## config.mk

```make
export PLATFORM = ihp-sg13g2
export DESIGN_NAME = imem_loader_flat
export DESIGN_NICKNAME = d
export VERILOG_FILES = /design/src/rtl/imem_loader_if.sv /design/src/rtl/imem_loader.sv /design/src/flat_wrapper.sv
export SDC_FILE = /design/constraint.sdc
export NUM_CORES = 1
export LEC_CHECK = 0
export ABC_AREA = 1
export BUFFER_PORTS_ARGS = -buffer_cell sg13g2_buf_2
export CAP_MARGIN = 15
export CELL_PAD_IN_SITES_DETAIL_PLACEMENT = 0
export CELL_PAD_IN_SITES_GLOBAL_PLACEMENT = 2
export CORE_UTILIZATION = 37
export DETAILED_ROUTE_END_ITERATION = 16
export PLACE_DENSITY_LB_ADDON = 0.1
export SKIP_LAST_GASP = 1
export SLEW_MARGIN = 10
export SYNTH_ARGS = -nofsm -noshare
export SYNTH_HDL_FRONTEND = slang
export SYNTH_SLANG_ARGS = --single-unit
```

## constraint.sdc

```tcl
create_clock -name clk -period 3.23 [get_ports clk]
set_input_delay 0.1615 -clock clk [delete_from_list [all_inputs] [get_ports clk]]
set_output_delay 0.1615 -clock clk [all_outputs]
set_load 0.005 [all_outputs]
```

## src/rtl/imem_loader_if.sv

```systemverilog
// Handshake and memory-write bundle between the byte-stream source,
// the instruction-memory loader and the instruction store.
interface imem_loader_if #(
    parameter int LEN_W = 17
);
    logic             start;
    logic [LEN_W-1:0] len;
    logic             in_valid;
    logic [7:0]       in_data;
    logic             in_ready;
    logic             mem_we;
    logic [31:0]      mem_addr;
    logic [31:0]      mem_wdata;
    logic             busy;
    logic             done;
    logic             cpu_hold;
    logic [31:0]      checksum;

    modport master (
        output start, len, in_valid, in_data,
        input  in_ready, mem_we, mem_addr, mem_wdata, busy, done, cpu_hold, checksum
    );

    modport slave (
        input  start, len, in_valid, in_data,
        output in_ready, mem_we, mem_addr, mem_wdata, busy, done, cpu_hold, checksum
    );
endinterface

```

## src/rtl/imem_loader.sv

```systemverilog
// Instruction-memory loader: packs a little-endian byte stream into 32-bit
// words, writes them to the word-addressed store and keeps the core in reset.
module imem_loader #(
    parameter int          LEN_W     = 17,
    parameter logic [31:0] BASE_ADDR = 32'h0
) (
    input  logic       clk,
    input  logic       reset,
    imem_loader_if.slave bus
);

    typedef enum logic [1:0] {
        IDLE  = 2'd0,
        RECV  = 2'd1,
        WRITE = 2'd2,
        DONE  = 2'd3
    } state_t;

    state_t           state;
    logic [LEN_W-1:0] len_q;
    logic [LEN_W-1:0] count;
    logic [1:0]       idx;
    logic [23:0]      wbuf;
    logic [LEN_W-1:0] count_nxt;

    function automatic logic [31:0] word_addr(input logic [LEN_W-1:0] n);
        return BASE_ADDR + 32'(n);
    endfunction

    function automatic logic [31:0] csum_add(input logic [31:0] acc, input logic [31:0] w);
        return acc + w;
    endfunction

    always_comb begin
        count_nxt = count + 1'b1;
    end

    always_ff @(posedge clk) begin
        if (reset) begin
            state         <= IDLE;
            len_q         <= '0;
            count         <= '0;
            idx           <= 2'd0;
            bus.in_ready  <= 1'b0;
            bus.mem_we    <= 1'b0;
            bus.mem_addr  <= 32'h0;
            bus.mem_wdata <= 32'h0;
            bus.busy      <= 1'b0;
            bus.done      <= 1'b0;
            bus.cpu_hold  <= 1'b1;
            bus.checksum  <= 32'h0;
        end else begin
            case (state)
                IDLE: begin
                    if (bus.start) begin
                        bus.checksum <= 32'h0;
                        bus.cpu_hold <= 1'b1;
                        if (bus.len != '0) begin
                            len_q        <= bus.len;
                            count        <= '0;
                            idx          <= 2'd0;
                            bus.in_ready <= 1'b1;
                            bus.busy     <= 1'b1;
                            state        <= RECV;
                        end else begin
                            bus.done <= 1'b1;
                            state    <= DONE;
                        end
                    end
                end
                RECV: begin
                    // in_ready is high throughout RECV, so in_valid alone marks a handshake
                    if (bus.in_valid) begin
                        if (idx == 2'd3) begin
                            idx           <= 2'd0;
                            bus.in_ready  <= 1'b0;
                            bus.mem_we    <= 1'b1;
                            bus.mem_addr  <= word_addr(count);
                            bus.mem_wdata <= {bus.in_data, wbuf};
                            state         <= WRITE;
                        end else begin
                            idx <= idx + 2'd1;
                        end
                    end
                end
                WRITE: begin
                    bus.mem_we   <= 1'b0;
                    bus.checksum <= csum_add(bus.checksum, bus.mem_wdata);
                    count        <= count_nxt;
                    if (count_nxt == len_q) begin
                        bus.busy <= 1'b0;
                        bus.done <= 1'b1;
                        state    <= DONE;
                    end else begin
                        bus.in_ready <= 1'b1;
                        state        <= RECV;
                    end
                end
                DONE: begin
                    bus.done     <= 1'b0;
                    bus.cpu_hold <= 1'b0;
                    state        <= IDLE;
                end
                default: state <= IDLE;
            endcase
        end
    end

    // Byte buffer is pure data: a stale partial word is harmless because idx restarts at 0.
    always_ff @(posedge clk) begin
        if (state == RECV && bus.in_valid) begin
            case (idx)
                2'd0:    wbuf[7:0]   <= bus.in_data;
                2'd1:    wbuf[15:8]  <= bus.in_data;
                2'd2:    wbuf[23:16] <= bus.in_data;
                default: wbuf        <= wbuf;
            endcase
        end
    end

endmodule
```

## src/flat_wrapper.sv

```systemverilog
// flat-port wrapper written by rule: the top's interface ports become plain ports
module imem_loader_flat 
#(
    parameter int          LEN_W     = 17,
    parameter logic [31:0] BASE_ADDR = 32'h0
)
  (clk, reset, bus_start, bus_len, bus_in_valid, bus_in_data, bus_in_ready, bus_mem_we, bus_mem_addr, bus_mem_wdata, bus_busy, bus_done, bus_cpu_hold, bus_checksum);
  imem_loader_if #(.LEN_W(LEN_W)) bus_i ();
  input  logic clk;
  input  logic reset;
  input wire logic [$bits(bus_i.start)-1:0] bus_start;
  input wire logic [$bits(bus_i.len)-1:0] bus_len;
  input wire logic [$bits(bus_i.in_valid)-1:0] bus_in_valid;
  input wire logic [$bits(bus_i.in_data)-1:0] bus_in_data;
  output wire logic [$bits(bus_i.in_ready)-1:0] bus_in_ready;
  output wire logic [$bits(bus_i.mem_we)-1:0] bus_mem_we;
  output wire logic [$bits(bus_i.mem_addr)-1:0] bus_mem_addr;
  output wire logic [$bits(bus_i.mem_wdata)-1:0] bus_mem_wdata;
  output wire logic [$bits(bus_i.busy)-1:0] bus_busy;
  output wire logic [$bits(bus_i.done)-1:0] bus_done;
  output wire logic [$bits(bus_i.cpu_hold)-1:0] bus_cpu_hold;
  output wire logic [$bits(bus_i.checksum)-1:0] bus_checksum;
  assign bus_i.start = bus_start;
  assign bus_i.len = bus_len;
  assign bus_i.in_valid = bus_in_valid;
  assign bus_i.in_data = bus_in_data;
  assign bus_in_ready = bus_i.in_ready;
  assign bus_mem_we = bus_i.mem_we;
  assign bus_mem_addr = bus_i.mem_addr;
  assign bus_mem_wdata = bus_i.mem_wdata;
  assign bus_busy = bus_i.busy;
  assign bus_done = bus_i.done;
  assign bus_cpu_hold = bus_i.cpu_hold;
  assign bus_checksum = bus_i.checksum;
  imem_loader #(.LEN_W(LEN_W), .BASE_ADDR(BASE_ADDR)) u_core (.clk(clk), .reset(reset), .bus(bus_i));
endmodule
```

After elaboration in Yosys (flattened, before gate mapping)

Index checks and enable logic that the tools add are counted.

Register bits after elaboration: 148
Output and inout port bits: 101

Add/sub/neg operators: 3
Equality and inequality tests: 14
Mux-type cells: 33
Reduce and logical (&&, ||, !) cells: 24

Operators with widths:

| cell                                                   | count |
|---|---|
| case mux 32 bit (2 select lines)                       | 1 |
| two-way mux 17 bit                                     | 2 |
| case mux 17 bit (2 select lines)                       | 1 |
| adder 32 bit                                           | 1 |
| two-way mux 32 bit                                     | 1 |
| two-way mux 2 bit                                      | 9 |
| adder 17 x 1 -> 17 bit (second input constant)         | 1 |
| equality test 17 bit                                   | 1 |
| nonzero test 17 bit                                    | 1 |
| AND reduction 3 bit                                    | 5 |
| two-way mux 1 bit                                      | 12 |
| AND reduction 4 bit                                    | 3 |
| AND reduction 2 bit                                    | 5 |
| equality test 2 bit (second input constant)            | 4 |
| inequality test 2 bit (second input constant)          | 4 |
| case mux 2 bit (4 select lines)                        | 1 |
| nonzero test 2 bit                                     | 4 |
| inequality test 2 x 1 -> 1 bit (second input constant) | 3 |
| case mux 1 bit (2 select lines)                        | 3 |
| case mux 1 bit (3 select lines)                        | 2 |
| AND reduction 6 bit                                    | 1 |
| nonzero test 3 bit                                     | 2 |
| equality test 2 x 1 -> 1 bit (second input constant)   | 2 |
| logical NOT 2 bit                                      | 2 |
| other kinds (3)                                        | 3 |

Longest topological paths before layout

Gate-level depths: netlist (run 1).

Depth in word-level cells: 4
Depth in mapped cells: 35

Worst setup path before layout (run 1)

OpenSTA, ideal clock, no wires.

Path kind: register -> register
Start point: register u_core.count[0]
End point: register u_core.bus.in_ready (netlist name)
Library setup time: 0.132 ns
Arrival time: 2.277 ns
Path slack: 0.821 ns
Cell stages (with the launch flop): 34
Buffers on the path: 1
Cell sequence: dfrbpq_1 buf_16 nand2_1 nor2_2 inv_2 nor2_2 inv_2 nor2_2 inv_2 nor2_2 inv_2 nor2_2 inv_2 nor2_2 inv_2 nor2_2 inv_2 nor2_1 inv_2 nor2_2 inv_2 nor2_1 inv_2 nor2_2 inv_4 nor3_2 nand2_1 xnor2_1 xnor2_1 nand4_1 nor2_2 nor2_2 nand3_1 a221oi_1

Word-level cells in the longest chain between the ends: 4

Ends and longest elaborated chain:

| what                            | line              | text |
|---|---|---|
| start: declaration              | imem_loader.sv:21 | `logic [LEN_W-1:0] count;` |
| start signal: assignment        | imem_loader.sv:89 | `count <= count_nxt;` |
| adder 17 x 1 -> 17 bit          | imem_loader.sv:35 | `count_nxt = count + 1'b1;` |
| equality test 17 bit            | imem_loader.sv:90 | `if (count_nxt == len_q) begin` |
| inequality test 2 bit (no line) | -                 |  |
| AND reduction 6 bit (no line)   | -                 |  |

No other way between the ends.
A chain may end at the register's enable or synchronous reset.

Worst setup path in the final report (run 1)

Start point: register u_core.bus.mem_wdata[0] (netlist name)
End point: register u_core.bus.checksum[31] (netlist name)

Word-level cells in the longest chain between the ends: 2

Ends and longest elaborated chain:

| what                             | line              | text |
|---|---|---|
| adder 32 bit                     | imem_loader.sv:31 | `return acc + w;` |
| case mux 32 bit (2 select lines) | imem_loader.sv:53 | `case (state)` |

No other way between the ends.

==> results by group, run 1 <==
Outcome
  • Status: complete, but fails checks
  • Violated checks: max-fanout violations

Placed design
  • GPL Wtd Cong: between 0.5 and 0.6
  • IO buf count: 114
  • Pre-CTS setup slack: 511 ps
  • Detail Placement HPWL: 24400 um

Route
  • DRC Markers: 0
  • Vias/cell: between 5 and 6
  • Wirelength per Cell: 22.5 um
  • Final ANT Viol Nets: 0
  • Routed WL: 30600 um
  • Drt pass-1 iters: 4
  • DR iter-0 viols: 182
  • Detailed-route via count: 6945

Layout
  • Layout fillers: 2384
  • Final net count: 1376
  • Syn-to-layout area delta: 26.4%
  • Antenna cells: 0
  • Share of cells above drive strength 1: 0.183

Setup path
  • Most frequent CP cell: nand2_2
  • Slowest library cell on the worst path: dfrbpq_1
  • Crit end category: flip-flop
  • Arrival time at the worst endpoint: 2940 ps
  • Crit path launch type: flip-flop
  • Crit Path Class: reg2reg
  • Worst path max stage delay: 220 ps
  • Crit path required time: ~3500 ps
  • Maximum fanout along the worst path: 4

Power and ir drop
  • Internal power: 4340 uW
  • Psw: 949 uW
  • Leakage: 1.37 uW
  • Clock power frac: 0.406
  • Switching Fraction: 0.180
  • Comb pwr share: 0.063
  • Sequential share of power: 0.531
  • Pwr dens: between 200 and 300 mW/mm2
  • VDD IR-drop max: a little under 8 mV

Global routing
  • Initial antenna violation count: 0
  • GRT overflow: 0
  • Global-route wire length before repair: 48200 um
  • GRT Util Overall: 0.0753
  • Vias in the first global route: 7348
  • Largest net degree at the start of global routing: 17

Synthesis
  • Post-synth top area share: 0.492
  • Warning count from the yosys run: 1
  • Netlist Area Pre-Place: around 0.015 mm2
  • Area contributors post-synth: dfrbpq_1 (49%), a21oi_1 (9.1%), o21ai_1 (6.5%)
  • Most used flip-flop cell after synthesis: dfrbpq_1
  • Sequential share of the synthesized area: 0.492
  • Synth Instances: 1006
  • Area leader, netlist: dfrbpq_1
  • Synth top cells by count: a21oi_1 (148), dfrbpq_1 (148), inv_1 (131)
  • Synthesized flop and latch total: roughly 150
  • Mean post-synth cell area: ~15 um2
  • Distinct cell type count after synthesis: 34

STA
  • Minimum clock period after layout: between 2000 and 3000 ps
  • Max-slew violation count: 0
  • RSZ-0062 raised after global routing: no
  • Clock skew: 4.61 ps
  • Max-fanout violation count: 1
  • Slew @ Worst Pin: 307 ps
  • Peak Freq: 371 MHz
  • Final hold vios: 0
  • Setup TNS: 0 ps
  • Fin crit share: 0.834
  • Final WS setup: 536 ps
  • Slew margin rel.: 0.878
  • Setup Viol. Count Final: 0

CTS
  • Max H-tree Level: 5
  • Clock buffers created by TritonCTS: 49
  • Worst-path clk slew: 30 ps
  • Clock root cell: buf_8
  • Post-CTS sizing: 0
  • CTS max path bufs: 3
  • Clock sink count: 148
  • Worst-skew pair later-pin latency: 370 ps
  • Post-CTS setup buffers: 0
  • CTS tree: built
  • # hold bufs at CTS: 13

Die
  • Well tap count: 0
  • Core area: 0.0392 mm2
  • Die H: 234 um
  • Die width: between 200 and 250 um
  • Num rows: 52
  • Die area: between 0.05 and 0.06 mm2
  • Initial Util: 0.376
  • I/O Pins: 130

Job
  • Maxcap violations: 0

Worst hold path
  • Hold WC Path Type: in2reg
routing by layer:
layer	vias to the layer above	wire length (um)	global-route usage
Metal1	3864	-	-
Metal2	3044	15700	0.172
Metal3	37	14800	0.132
Metal4	0	122	0
Metal5	-	0	0
state kept, by name (all words and copies together), names as in the netlist:
register	flops
u_core.wbuf	24
u_core.bus.mem_we	1
u_core.bus.done	1
u_core.bus.in_ready	1
u_core.count	17
u_core.bus.checksum	32
u_core.state	2
u_core.len_q	17
u_core.idx	2
u_core.bus.mem_wdata	32
u_core.bus.mem_addr	17
u_core.bus.cpu_hold	1
u_core.bus.busy	1
critical path, delay by kind of cell (launching register included):
kind / cells / cell delay [ps]
DFF: 1 / 220
and+or+nand+nor: 32 / 2070
AOI/OAI and AO/OA: 2 / 270
cell type report:
type | count | area, um2 | share of cell area
tie cells | 163 | 1180 | 0.0636
repair buffers | 186 | 1680 | 0.0905
inverters | 155 | 994 | 0.0534
clock inverters | 12 | 65.3 | 0.00351
flip-flops and latches | 148 | 7250 | 0.390
clock buffers | 49 | 1500 | 0.0808
multi-input cells | 644 | 5930 | 0.319
worst paths after layout:
kind / start / endpoint / slack (ps) / depth (start not counted)
min reg2reg: u_core.bus.mem_addr[13] / u_core.bus.mem_addr[13] / 280 / 2
max: u_core.bus.mem_wdata[0] / u_core.bus.checksum[31] / 540 / 34
min: bus_in_data[3] / u_core.bus.mem_wdata[27] / 20 / 3
max reg2reg: u_core.bus.mem_wdata[0] / u_core.bus.checksum[31] / 540 / 34
power by group through the flow:
stage               sequential, uW  clock (uW)  combinational, uW
finish                        2810        2140                335
global route                  2820        2260                394
CTS                           2810        2170                337
detailed placement            2830           0                326
global placement              2830           0                321
floorplan                     2810           0                239
logic make-up (layout without fill, tap and decap cells):
logic type / count (synthesis) / after routing / share of synthesized area
buffers and inverters: 212 / 402 / 0.104
AO/OA/AOI/OAI: 271 / 271 / 0.170
XOR/XNOR: 47 / 47 / 0.0463
other: 2 / 163 / 0.000986
AND/OR/NAND/NOR: 326 / 326 / 0.187
flip-flops: 148 / 148 / 0.492
placed cells by master, fill, tap and decap left out, types with 2 or more instances in the layout:
| cell | synthesis | routed |
|---|---|---|
| xor2_1 | 6 | 6 |
| nand3b_1 | 5 | 5 |
| and2_1 | 4 | 4 |
| a22oi_1 | 15 | 15 |
| inv_4 | 4 | 4 |
| tiehi | 1 | 148 |
| inv_16 | 3 | 3 |
| nand2_2 | 38 | 38 |
| inv_2 | 16 | 16 |
| nand2b_1 | 11 | 11 |
| nor3_2 | 2 | 2 |
| nor2_2 | 14 | 14 |
| inv_1 | 131 | 143 |
| buf_8 | 5 | 33 |
| buf_2 | 0 | 114 |
| nor2b_1 | 5 | 5 |
| a21oi_2 | 2 | 2 |
| buf_1 | 51 | 58 |
| dfrbpq_1 | 148 | 148 |
| nand4_1 | 4 | 4 |
| nor4_1 | 3 | 3 |
| buf_16 | 1 | 16 |
| tielo | 1 | 15 |
| nand3_1 | 19 | 19 |
| nand2b_2 | 4 | 4 |
| o21ai_1 | 105 | 105 |
| nand2_1 | 127 | 127 |
| a21oi_1 | 148 | 148 |
| nor2_1 | 82 | 82 |
| nor3_1 | 6 | 6 |
| dlygate4sd3_1 | 0 | 14 |
| xnor2_1 | 41 | 41 |
per-stage QoR:
stage / cell area, um2 / hold WS, ps / util / cells / power, uW
3_5_place_dp: 16800 / 279 / 0.429 / 1282 / 3160
6_report: 18600 / 19.2 / 0.475 / 1357 / 5290
3_3_place_gp: 16800 / 276 / 0.429 / 1282 / 3150
2_1_floorplan: 15900 / 270 / - / 1167 / 3050
5_1_grt: 18600 / 2.23 / 0.475 / 1357 / 5480
4_1_cts: 18600 / 0.506 / 0.475 / 1356 / 5320
(Power assumes the default switching activity.)
==> run 2, diff against run 1 <==
--- a/config.mk
+++ b/config.mk
@@ -5,12 +5,12 @@
 export SDC_FILE = /design/constraint.sdc
 export NUM_CORES = 1
 export LEC_CHECK = 0
-export ABC_AREA = 1
+export ABC_AREA = 0
 export BUFFER_PORTS_ARGS = -buffer_cell sg13g2_buf_2
 export CAP_MARGIN = 15
 export CELL_PAD_IN_SITES_DETAIL_PLACEMENT = 0
 export CELL_PAD_IN_SITES_GLOBAL_PLACEMENT = 2
-export CORE_UTILIZATION = 37
+export CORE_UTILIZATION = 38
 export DETAILED_ROUTE_END_ITERATION = 16
 export PLACE_DENSITY_LB_ADDON = 0.1
 export SKIP_LAST_GASP = 1
==> constraint.sdc (replaced) <==
create_clock -name clk -period 2.5 [get_ports clk]
set_input_delay 0.125 -clock clk [delete_from_list [all_inputs] [get_ports clk]]
set_output_delay 0.125 -clock clk [all_outputs]
set_load 0.005 [all_outputs]
==> run 2 against run 1 <==
  * Area after synthesis rose by 6.5%
  * Count of clock-buffer cells in the layout unchanged
  * Cell count rose by 2.1%
  * Sequential power grew 19%
  * Total power rose by 20%
  * Highest routed layer is now Metal5
  * Clock skew is 1.6 ps higher
  * The flow still finishes with violations (max-fanout violations)
  * Core utilization grew 0.60 points
==> results by group, run 2 <==
Setup path
  • FF-to-FF setup slack: 190 ps (-340 ps)
  • Crit path launch type: flip-flop
  • Arrival time at the worst endpoint: 2550 ps (-390 ps)
  • Worst r2r path cells: 14 (-59%)
  • Worst path max stage delay: 290 ps (+70 ps)
  • Setup crit start: u_core.bus.mem_wdata[16]
  • R2R Path End: u_core.bus.checksum[31]
  • Crit path required time: 2750 ps (-720 ps)
  • Critical R2R Launch: u_core.bus.mem_wdata[16]
  • Crit-path cells: xnor2_1 > nor4_1 > nor2b_1 > and3_1 > o21ai_1 > a221oi_1 > buf_2 > a21o_1 > a22oi_1 > or3_1 > a21o_1 > xnor2_1 > mux2_1 > a21oi_1
  • Crit end category: flip-flop
  • Crit Path Class: reg2reg
  • Maximum fanout along the worst path: 5 (+1)
  • Slowest library cell on the worst path: nor4_1

STA
  • Peak Freq: 433 MHz (+17%)
  • Slew @ Worst Pin: 636 ps (+329 ps)
  • Final hold vios: 0 (unchanged)
  • Fin crit share: 0.924 (+0.0895)
  • Final WS setup: 191 ps (-345 ps)
  • Max-slew violation count: 0 (unchanged)
  • Max-fanout violation count: 1 (unchanged)
  • Clock skew: 6.24 ps (+1.63 ps)
  • Setup TNS: 0 ps (unchanged)
  • Minimum clock period after layout: 2310 ps (-385 ps)
  • Setup Viol. Count Final: 0 (unchanged)
  • Slew margin rel.: 0.746 (-0.131)

Layout
  • Most frequent cells in the layout: nand2_1 (178), tiehi (148), dfrbpq_1 (144)
  • Most common cell after layout, fill and taps aside: nand2_1
  • Largest registers: u_core.bus.checksum: 32 flops, u_core.bus.mem_wdata: 32 flops, u_core.wbuf: 24 flops
  • Reg area: 0.00726 mm2 (+0.10%)
  • Fin util: 0.481 (+0.00601)
  • Layout fillers: 2463 (+3.3%)
  • Multi-input logic area: 0.00725 mm2 (+22%)
  • Final net count: 1404 (+2.0%)
  • Final Instance Area: 0.0195 mm2 (+5.0%)
  • Syn-to-layout area delta: 24.6%
  • Share of cells above drive strength 1: 0.139 (-0.0441)
  • Antenna cells: 0 (unchanged)

CTS
  • Worst-skew pair later-pin latency: 370 ps (about the same)
  • Worst-path clk slew: 30 ps (about the same)
  • Max H-tree Level: 5 (unchanged)
  • CTS tree: built
  • Clock root cell: buf_8
  • CTS max path bufs: 3 (unchanged)
  • Clock buffers created by TritonCTS: 49 (unchanged)
  • Clock sink count: 148 (unchanged)

Route
  • Routed WL: 33800 um (+11%)
  • Metal3 wire length: 15900 um (+7.7%)
  • Vias/cell: 5.45 (+6.5%)
  • Wirelength per Cell: 24.4 um (+8.5%)
  • Final ANT Viol Nets: 0 (unchanged)
  • Detailed-route via count: 7551 (+8.7%)
  • DRC Markers: 0 (unchanged)
  • Drt pass-1 iters: 4 (unchanged)
  • DR iter-0 viols: 318 (+75%)
  • Metal2 WL: 17400 um (+11%)
  • WL Metal4: 466 um (+280%)

Global routing
  • GRT overflow: 0 (unchanged)
  • Vias in the first global route: 7926 (+7.9%)
  • GRT Util Overall: 0.0802 (+0.00489)
  • Initial antenna violation count: 0 (unchanged)
  • Largest net degree at the start of global routing: 17 (unchanged)
  • Global-route wire length before repair: 53200 um (+10%)

Die
  • Die H: 238 um (+1.6%)
  • Num rows: 53 (+1.9%)
  • Die area: 0.0567 mm2 (+3.1%)
  • Core area: 0.0406 mm2 (+3.6%)
  • Die width: 238 um (+1.6%)
  • Well tap count: 0 (unchanged)
  • Initial Util: 0.386 (+0.0103)
  • I/O Pins: 130 (unchanged)

Worst hold path
  • Hold Path End: u_core.state[1]
  • Worst hold start: bus_start
  • Hold WC Path Type: in2reg
  • Hold Crit Depth: 5 (+2)

Synthesis
  • Mean post-synth cell area: 15.1 um2 (+3.1%)
  • Synth Instances: 1039 (+3.3%)
  • Compound-Gate Fraction of Synth Area: 0.165 (-0.00446)
  • Distinct cell type count after synthesis: 41 (+21%)
  • Warning count from the yosys run: 1 (unchanged)
  • Area leader, netlist: dfrbpq_1
  • Area contributors post-synth: dfrbpq_1 (46%), nand2_1 (8.2%), a21oi_1 (7.5%)
  • Synth top cells by count: nand2_1 (178), dfrbpq_1 (148), a21oi_1 (129)
  • Mux cell area share after synthesis: 0.0324 (+0.0324)
  • Netlist Area Pre-Place: 0.0157 mm2 (+6.5%)
  • Post-synthesis xor/xnor area fraction: 0.0380 (-0.00837)
  • Sequential share of the synthesized area: 0.462 (-0.0300)
  • Count leader, synth: nand2_1
  • Synthesized flop and latch total: 148 (unchanged)
  • Post-synth top area share: 0.462 (-0.0300)
  • Largest family of logic cells by synthesized area: simple AND/OR/NAND/NOR gates
  • Simple-Gate Fraction of Synth Area: 0.225 (+0.0386)
  • Most used flip-flop cell after synthesis: dfrbpq_1

Placed design
  • Placed Instance Area: 0.0174 mm2 (+3.6%)
  • GPL Wtd Cong: 0.504 (about the same)
  • IO buf count: 114 (unchanged)
  • Detail Placement HPWL: 25800 um (+5.6%)
  • Pre-CTS setup slack: 150 ps (-360 ps)

Outcome
  • Violated checks: max-fanout violations
  • Status: complete, but fails checks

Power and ir drop
  • Pwr dens: 326 mW/mm2 (+15%)
  • Leakage: 1.41 uW (+2.6%)
  • VDD IR-drop max: 6.91 mV (-12%)

Job
  • Maxcap violations: 0 (unchanged)
[run 2: metrics by stage]
stage,hold WS [ps],power (uW),cells
global route,66.2,6570,1385
finish,68.9,6360,1385
global placement,283,3600,1287
floorplan,231,3520,1200
detailed placement,283,3600,1287
CTS,1.18,6410,1373
[run 2: repair_timing]
| item | 4_1_cts | 5_1_grt |
|---|---|---|
| resized for setup | 0 | 7 |
| hold endpoints to repair | 36 | 3 |
| hold buffers | 25 | 2 |
| endpoints found under the setup margin | 0 | 4 |
| setup buffers | 0 | 10 |
[run 2: worst max-delay path by stage]
stage                               to  cells after the start
2_1_floorplan          u_core.state[1]                     18
3_3_place_gp   u_core.bus.checksum[24]                     15
3_5_place_dp   u_core.bus.checksum[24]                     15
4_1_cts        u_core.bus.checksum[24]                     15
5_1_grt        u_core.bus.checksum[17]                     15
6_report       u_core.bus.checksum[31]                     14
[run 2: per-layer routing]
metal | vias to the layer above | GRT usage | part of all wire
Metal5 | - | 0 | 0.0015
Metal4 | 2 | 0.00160 | 0.014
Metal3 | 82 | 0.137 | 0.47
Metal2 | 3318 | 0.187 | 0.51
Metal1 | 4149 | - | -
[run 2: final cells by class]
class,count,area share
repair buffers,228,0.108
flip-flops and latches,148,0.372
tie cells,163,0.0606
inverters,29,0.00836
clock inverters,12,0.00334
clock buffers,49,0.0770
multi-input cells,756,0.371
[run 2: cell families (layout without fill, tap and decap cells)]
kind of cell,Yosys count,in the layout
simple gates,424,424
compound gates,263,263
flops,148,148
buf+inv,133,318
xor+xnor,41,41
mux,28,28
other cells,2,163
[run 2: where the power goes]
group          internal [uW]  switching, uW
sequential              3320           31.7
clock                   1910            855
combinational            109            134
[run 2: critical path, delay by kind of cell (launching register included)]
family | cells | cell delay (ps)
muxes | 1 | 180
and+or+nand+nor | 4 | 810
AOI/OAI and AO/OA | 6 | 640
buffers and inverters | 1 | 140
DFF | 1 | 210
xor gates and xnor gates | 2 | 190
==> run 3, diff against run 2 <==
--- a/config.mk
+++ b/config.mk
@@ -10,9 +10,10 @@
 export CAP_MARGIN = 15
 export CELL_PAD_IN_SITES_DETAIL_PLACEMENT = 0
 export CELL_PAD_IN_SITES_GLOBAL_PLACEMENT = 2
-export CORE_UTILIZATION = 38
+export CORE_UTILIZATION = 30
 export DETAILED_ROUTE_END_ITERATION = 16
 export PLACE_DENSITY_LB_ADDON = 0.1
+export RECOVER_POWER = 100
 export SKIP_LAST_GASP = 1
 export SLEW_MARGIN = 10
 export SYNTH_ARGS = -nofsm -noshare
==> run 3 against run 2 <==
  * Sequential cell count unchanged
  * Count of clock-buffer cells in the layout unchanged
  * Via count barely moved
  * Setup slack improved by 33 ps
  * Register-to-register slack improved by 30 ps
  * Die area is 23% higher
  * Core utilization decreased by 11 points
  * Critical path depth unchanged
  * The run still ends with max-fanout violations unresolved
  * Design area decreased by 1.2%
  * Largest cell class unchanged
  * Cell count decreased by 0.72%
  * Global-route usage shrank 1.1 points
==> results by group, run 3 (same netlist as run 2, synthesis figures left out) <==
Outcome
  • Status: complete, but fails checks
  • Violated checks: max-fanout violations

STA
  • RSZ-0062 raised after global routing: yes
  • Minimum clock period after layout: 2280 ps (-32.5 ps)
  • Slew @ Worst Pin: 670 ps (+34.0 ps)
  • Final hold vios: 0 (unchanged)
  • Slew margin rel.: 0.733 (-0.0136)
  • Max-slew violation count: 0 (unchanged)
  • Setup TNS: 0 ps (unchanged)
  • Fin crit share: 0.911 (-0.0130)
  • Peak Freq: 439 MHz (+1.4%)
  • Setup Viol. Count Final: 0 (unchanged)
  • Clock skew: 8.30 ps (+2.06 ps)
  • Max-fanout violation count: 1 (unchanged)

CTS
  • Clock sink count: 148 (unchanged)
  • Max H-tree Level: 5 (unchanged)
  • Worst-skew pair later-pin latency: 370 ps (about the same)
  • Clock root cell: buf_8
  • CTS max path bufs: 3 (unchanged)
  • Clock buffers created by TritonCTS: 49 (unchanged)
  • Worst-path clk slew: 30 ps (about the same)
  • CTS tree: built

Die
  • Num rows: 60 (+13%)
  • Well tap count: 0 (unchanged)
  • Initial Util: 0.303 (-0.0832)
  • Die H: 264 um (+11%)
  • Die width: 264 um (+11%)
  • Core area: 0.0517 mm2 (+27%)
  • Die area: 0.0695 mm2 (+23%)
  • I/O Pins: 130 (unchanged)

Setup path
  • Crit Path Class: reg2reg
  • CP top delay family: compound AO/OA/AOI/OAI gates
  • Arrival time at the worst endpoint: 2520 ps (-30 ps)
  • Maximum fanout along the worst path: 5 (unchanged)
  • Worst path max stage delay: 320 ps (+30 ps)
  • Crit path required time: 2740 ps (about the same)
  • Slowest library cell on the worst path: nor4_1
  • Crit end category: flip-flop
  • Crit-path cells: xnor2_1 > nor4_1 > a21oi_2 > o21ai_1 > a21oi_1 > a221oi_1 > buf_2 > a21oi_2 > nor3_1 > nor4_1 > a21o_1 > xnor2_1 > mux2_1 > a21oi_1
  • Crit path buf inv count: 1 (unchanged)
  • Crit path launch type: flip-flop

Layout
  • Non-filler instance count after layout: 1375 (-0.72%)
  • Final net count: 1394 (-0.71%)
  • Fin util: 0.373 (-0.108)
  • Most common cell after layout, fill and taps aside: nand2_1
  • Antenna cells: 0 (unchanged)
  • Syn-to-layout area delta: 23.1%
  • Share of cells above drive strength 1: 0.0880 (-0.0506)
  • Most frequent cells in the layout: nand2_1 (178), dfrbpq_1 (148), tiehi (148)
  • Largest registers: u_core.bus.checksum: 32 flops, u_core.bus.mem_wdata: 32 flops, u_core.wbuf: 24 flops
  • Final Instance Area: 0.0193 mm2 (-1.2%)

Route
  • Detailed-route via count: 7549 (-0.026%)
  • Vias/cell: 5.49 (+0.70%)
  • DRC Markers: 0 (unchanged)
  • Drt pass-1 iters: 4 (unchanged)
  • Final ANT Viol Nets: 0 (unchanged)
  • Routed WL: 36600 um (+8.1%)
  • Wirelength per Cell: 26.6 um (+8.9%)
  • DR iter-0 viols: 290 (-8.8%)

Global routing
  • Vias in the first global route: 7761 (-2.1%)
  • Initial antenna violation count: 0 (unchanged)
  • Global-route wire length before repair: 55300 um (+4.0%)
  • GRT overflow: 0 (unchanged)
  • Largest net degree at the start of global routing: 17 (unchanged)
  • GRT Util Overall: 0.0692 (-0.0110)

Placed design
  • IO buf count: 114 (unchanged)
  • Placed Instance Area: 0.0174 mm2 (about the same)
  • Dpl cells: 1286 (-0.078%)
  • Detail Placement HPWL: 28000 um (+8.6%)
  • GPL Wtd Cong: 0.479 (-4.8%)

Power and ir drop
  • Leakage: 2.09 uW (+49%)
  • Pwr dens: 332 mW/mm2 (+1.9%)
  • VDD IR-drop max: 14.4 mV (+110%)

Job
  • Maxcap violations: 0 (unchanged)

Worst hold path
  • Hold WC Path Type: in2reg
run 3: stage by stage:
step	setup WS (ps)	hold slack [ps]	total power, uW
global route	-28.5	8.23	6630
finish	224	16.0	6400
CTS	167	8.94	6470
detailed placement	176	289	3600
global placement	209	284	3600
floorplan	256	231	3520
run 3: repair_timing:
action	CTS	global route
endpoints found under the setup margin	0	4
hold endpoints to repair	35	0
hold buffers	24	0
gates resized for setup	0	1
setup buffers	0	4
run 3: power by group:
| group | internal (uW) | total, uW | switching, uW |
|---|---|---|---|
| clock | 1910 | 2810 | 896 |
| sequential | 3320 | 3350 | 32.8 |
| combinational | 107 | 245 | 138 |
run 3: path summary, 6_finish.rpt:
path / start / end / slack, ps / depth (start not counted)
setup / recovery: u_core.bus.mem_wdata[16] / u_core.bus.checksum[31] / 220 / 14
setup reg to reg: u_core.bus.mem_wdata[16] / u_core.bus.checksum[31] / 220 / 14
hold reg to reg: u_core.wbuf[12] / u_core.bus.mem_wdata[12] / 290 / 2
hold / removal: bus_in_data[4] / u_core.bus.mem_wdata[28] / 20 / 3
run 3: worst min-delay path: stages:
cell	delay (ps)
buf_2	110
nand2_1	50
a21oi_1	60
run 3: cell type report:
cell class              instances  area, um2
fillers                      3400      32400
clock buffers                  49       1500
clock inverters                12       65.3
tie cells                     163       1180
repair buffers                218       1910
multi-input cells             756       7230
inverters                      29        163
flip-flops and latches        148       7250
run 3: routing by layer:
metal	wire length, um	vias up	track usage
Metal1	-	4121	-
Metal2	20000	3373	0.168
Metal3	16400	55	0.114
Metal4	224	0	0
Metal5	0	-	0
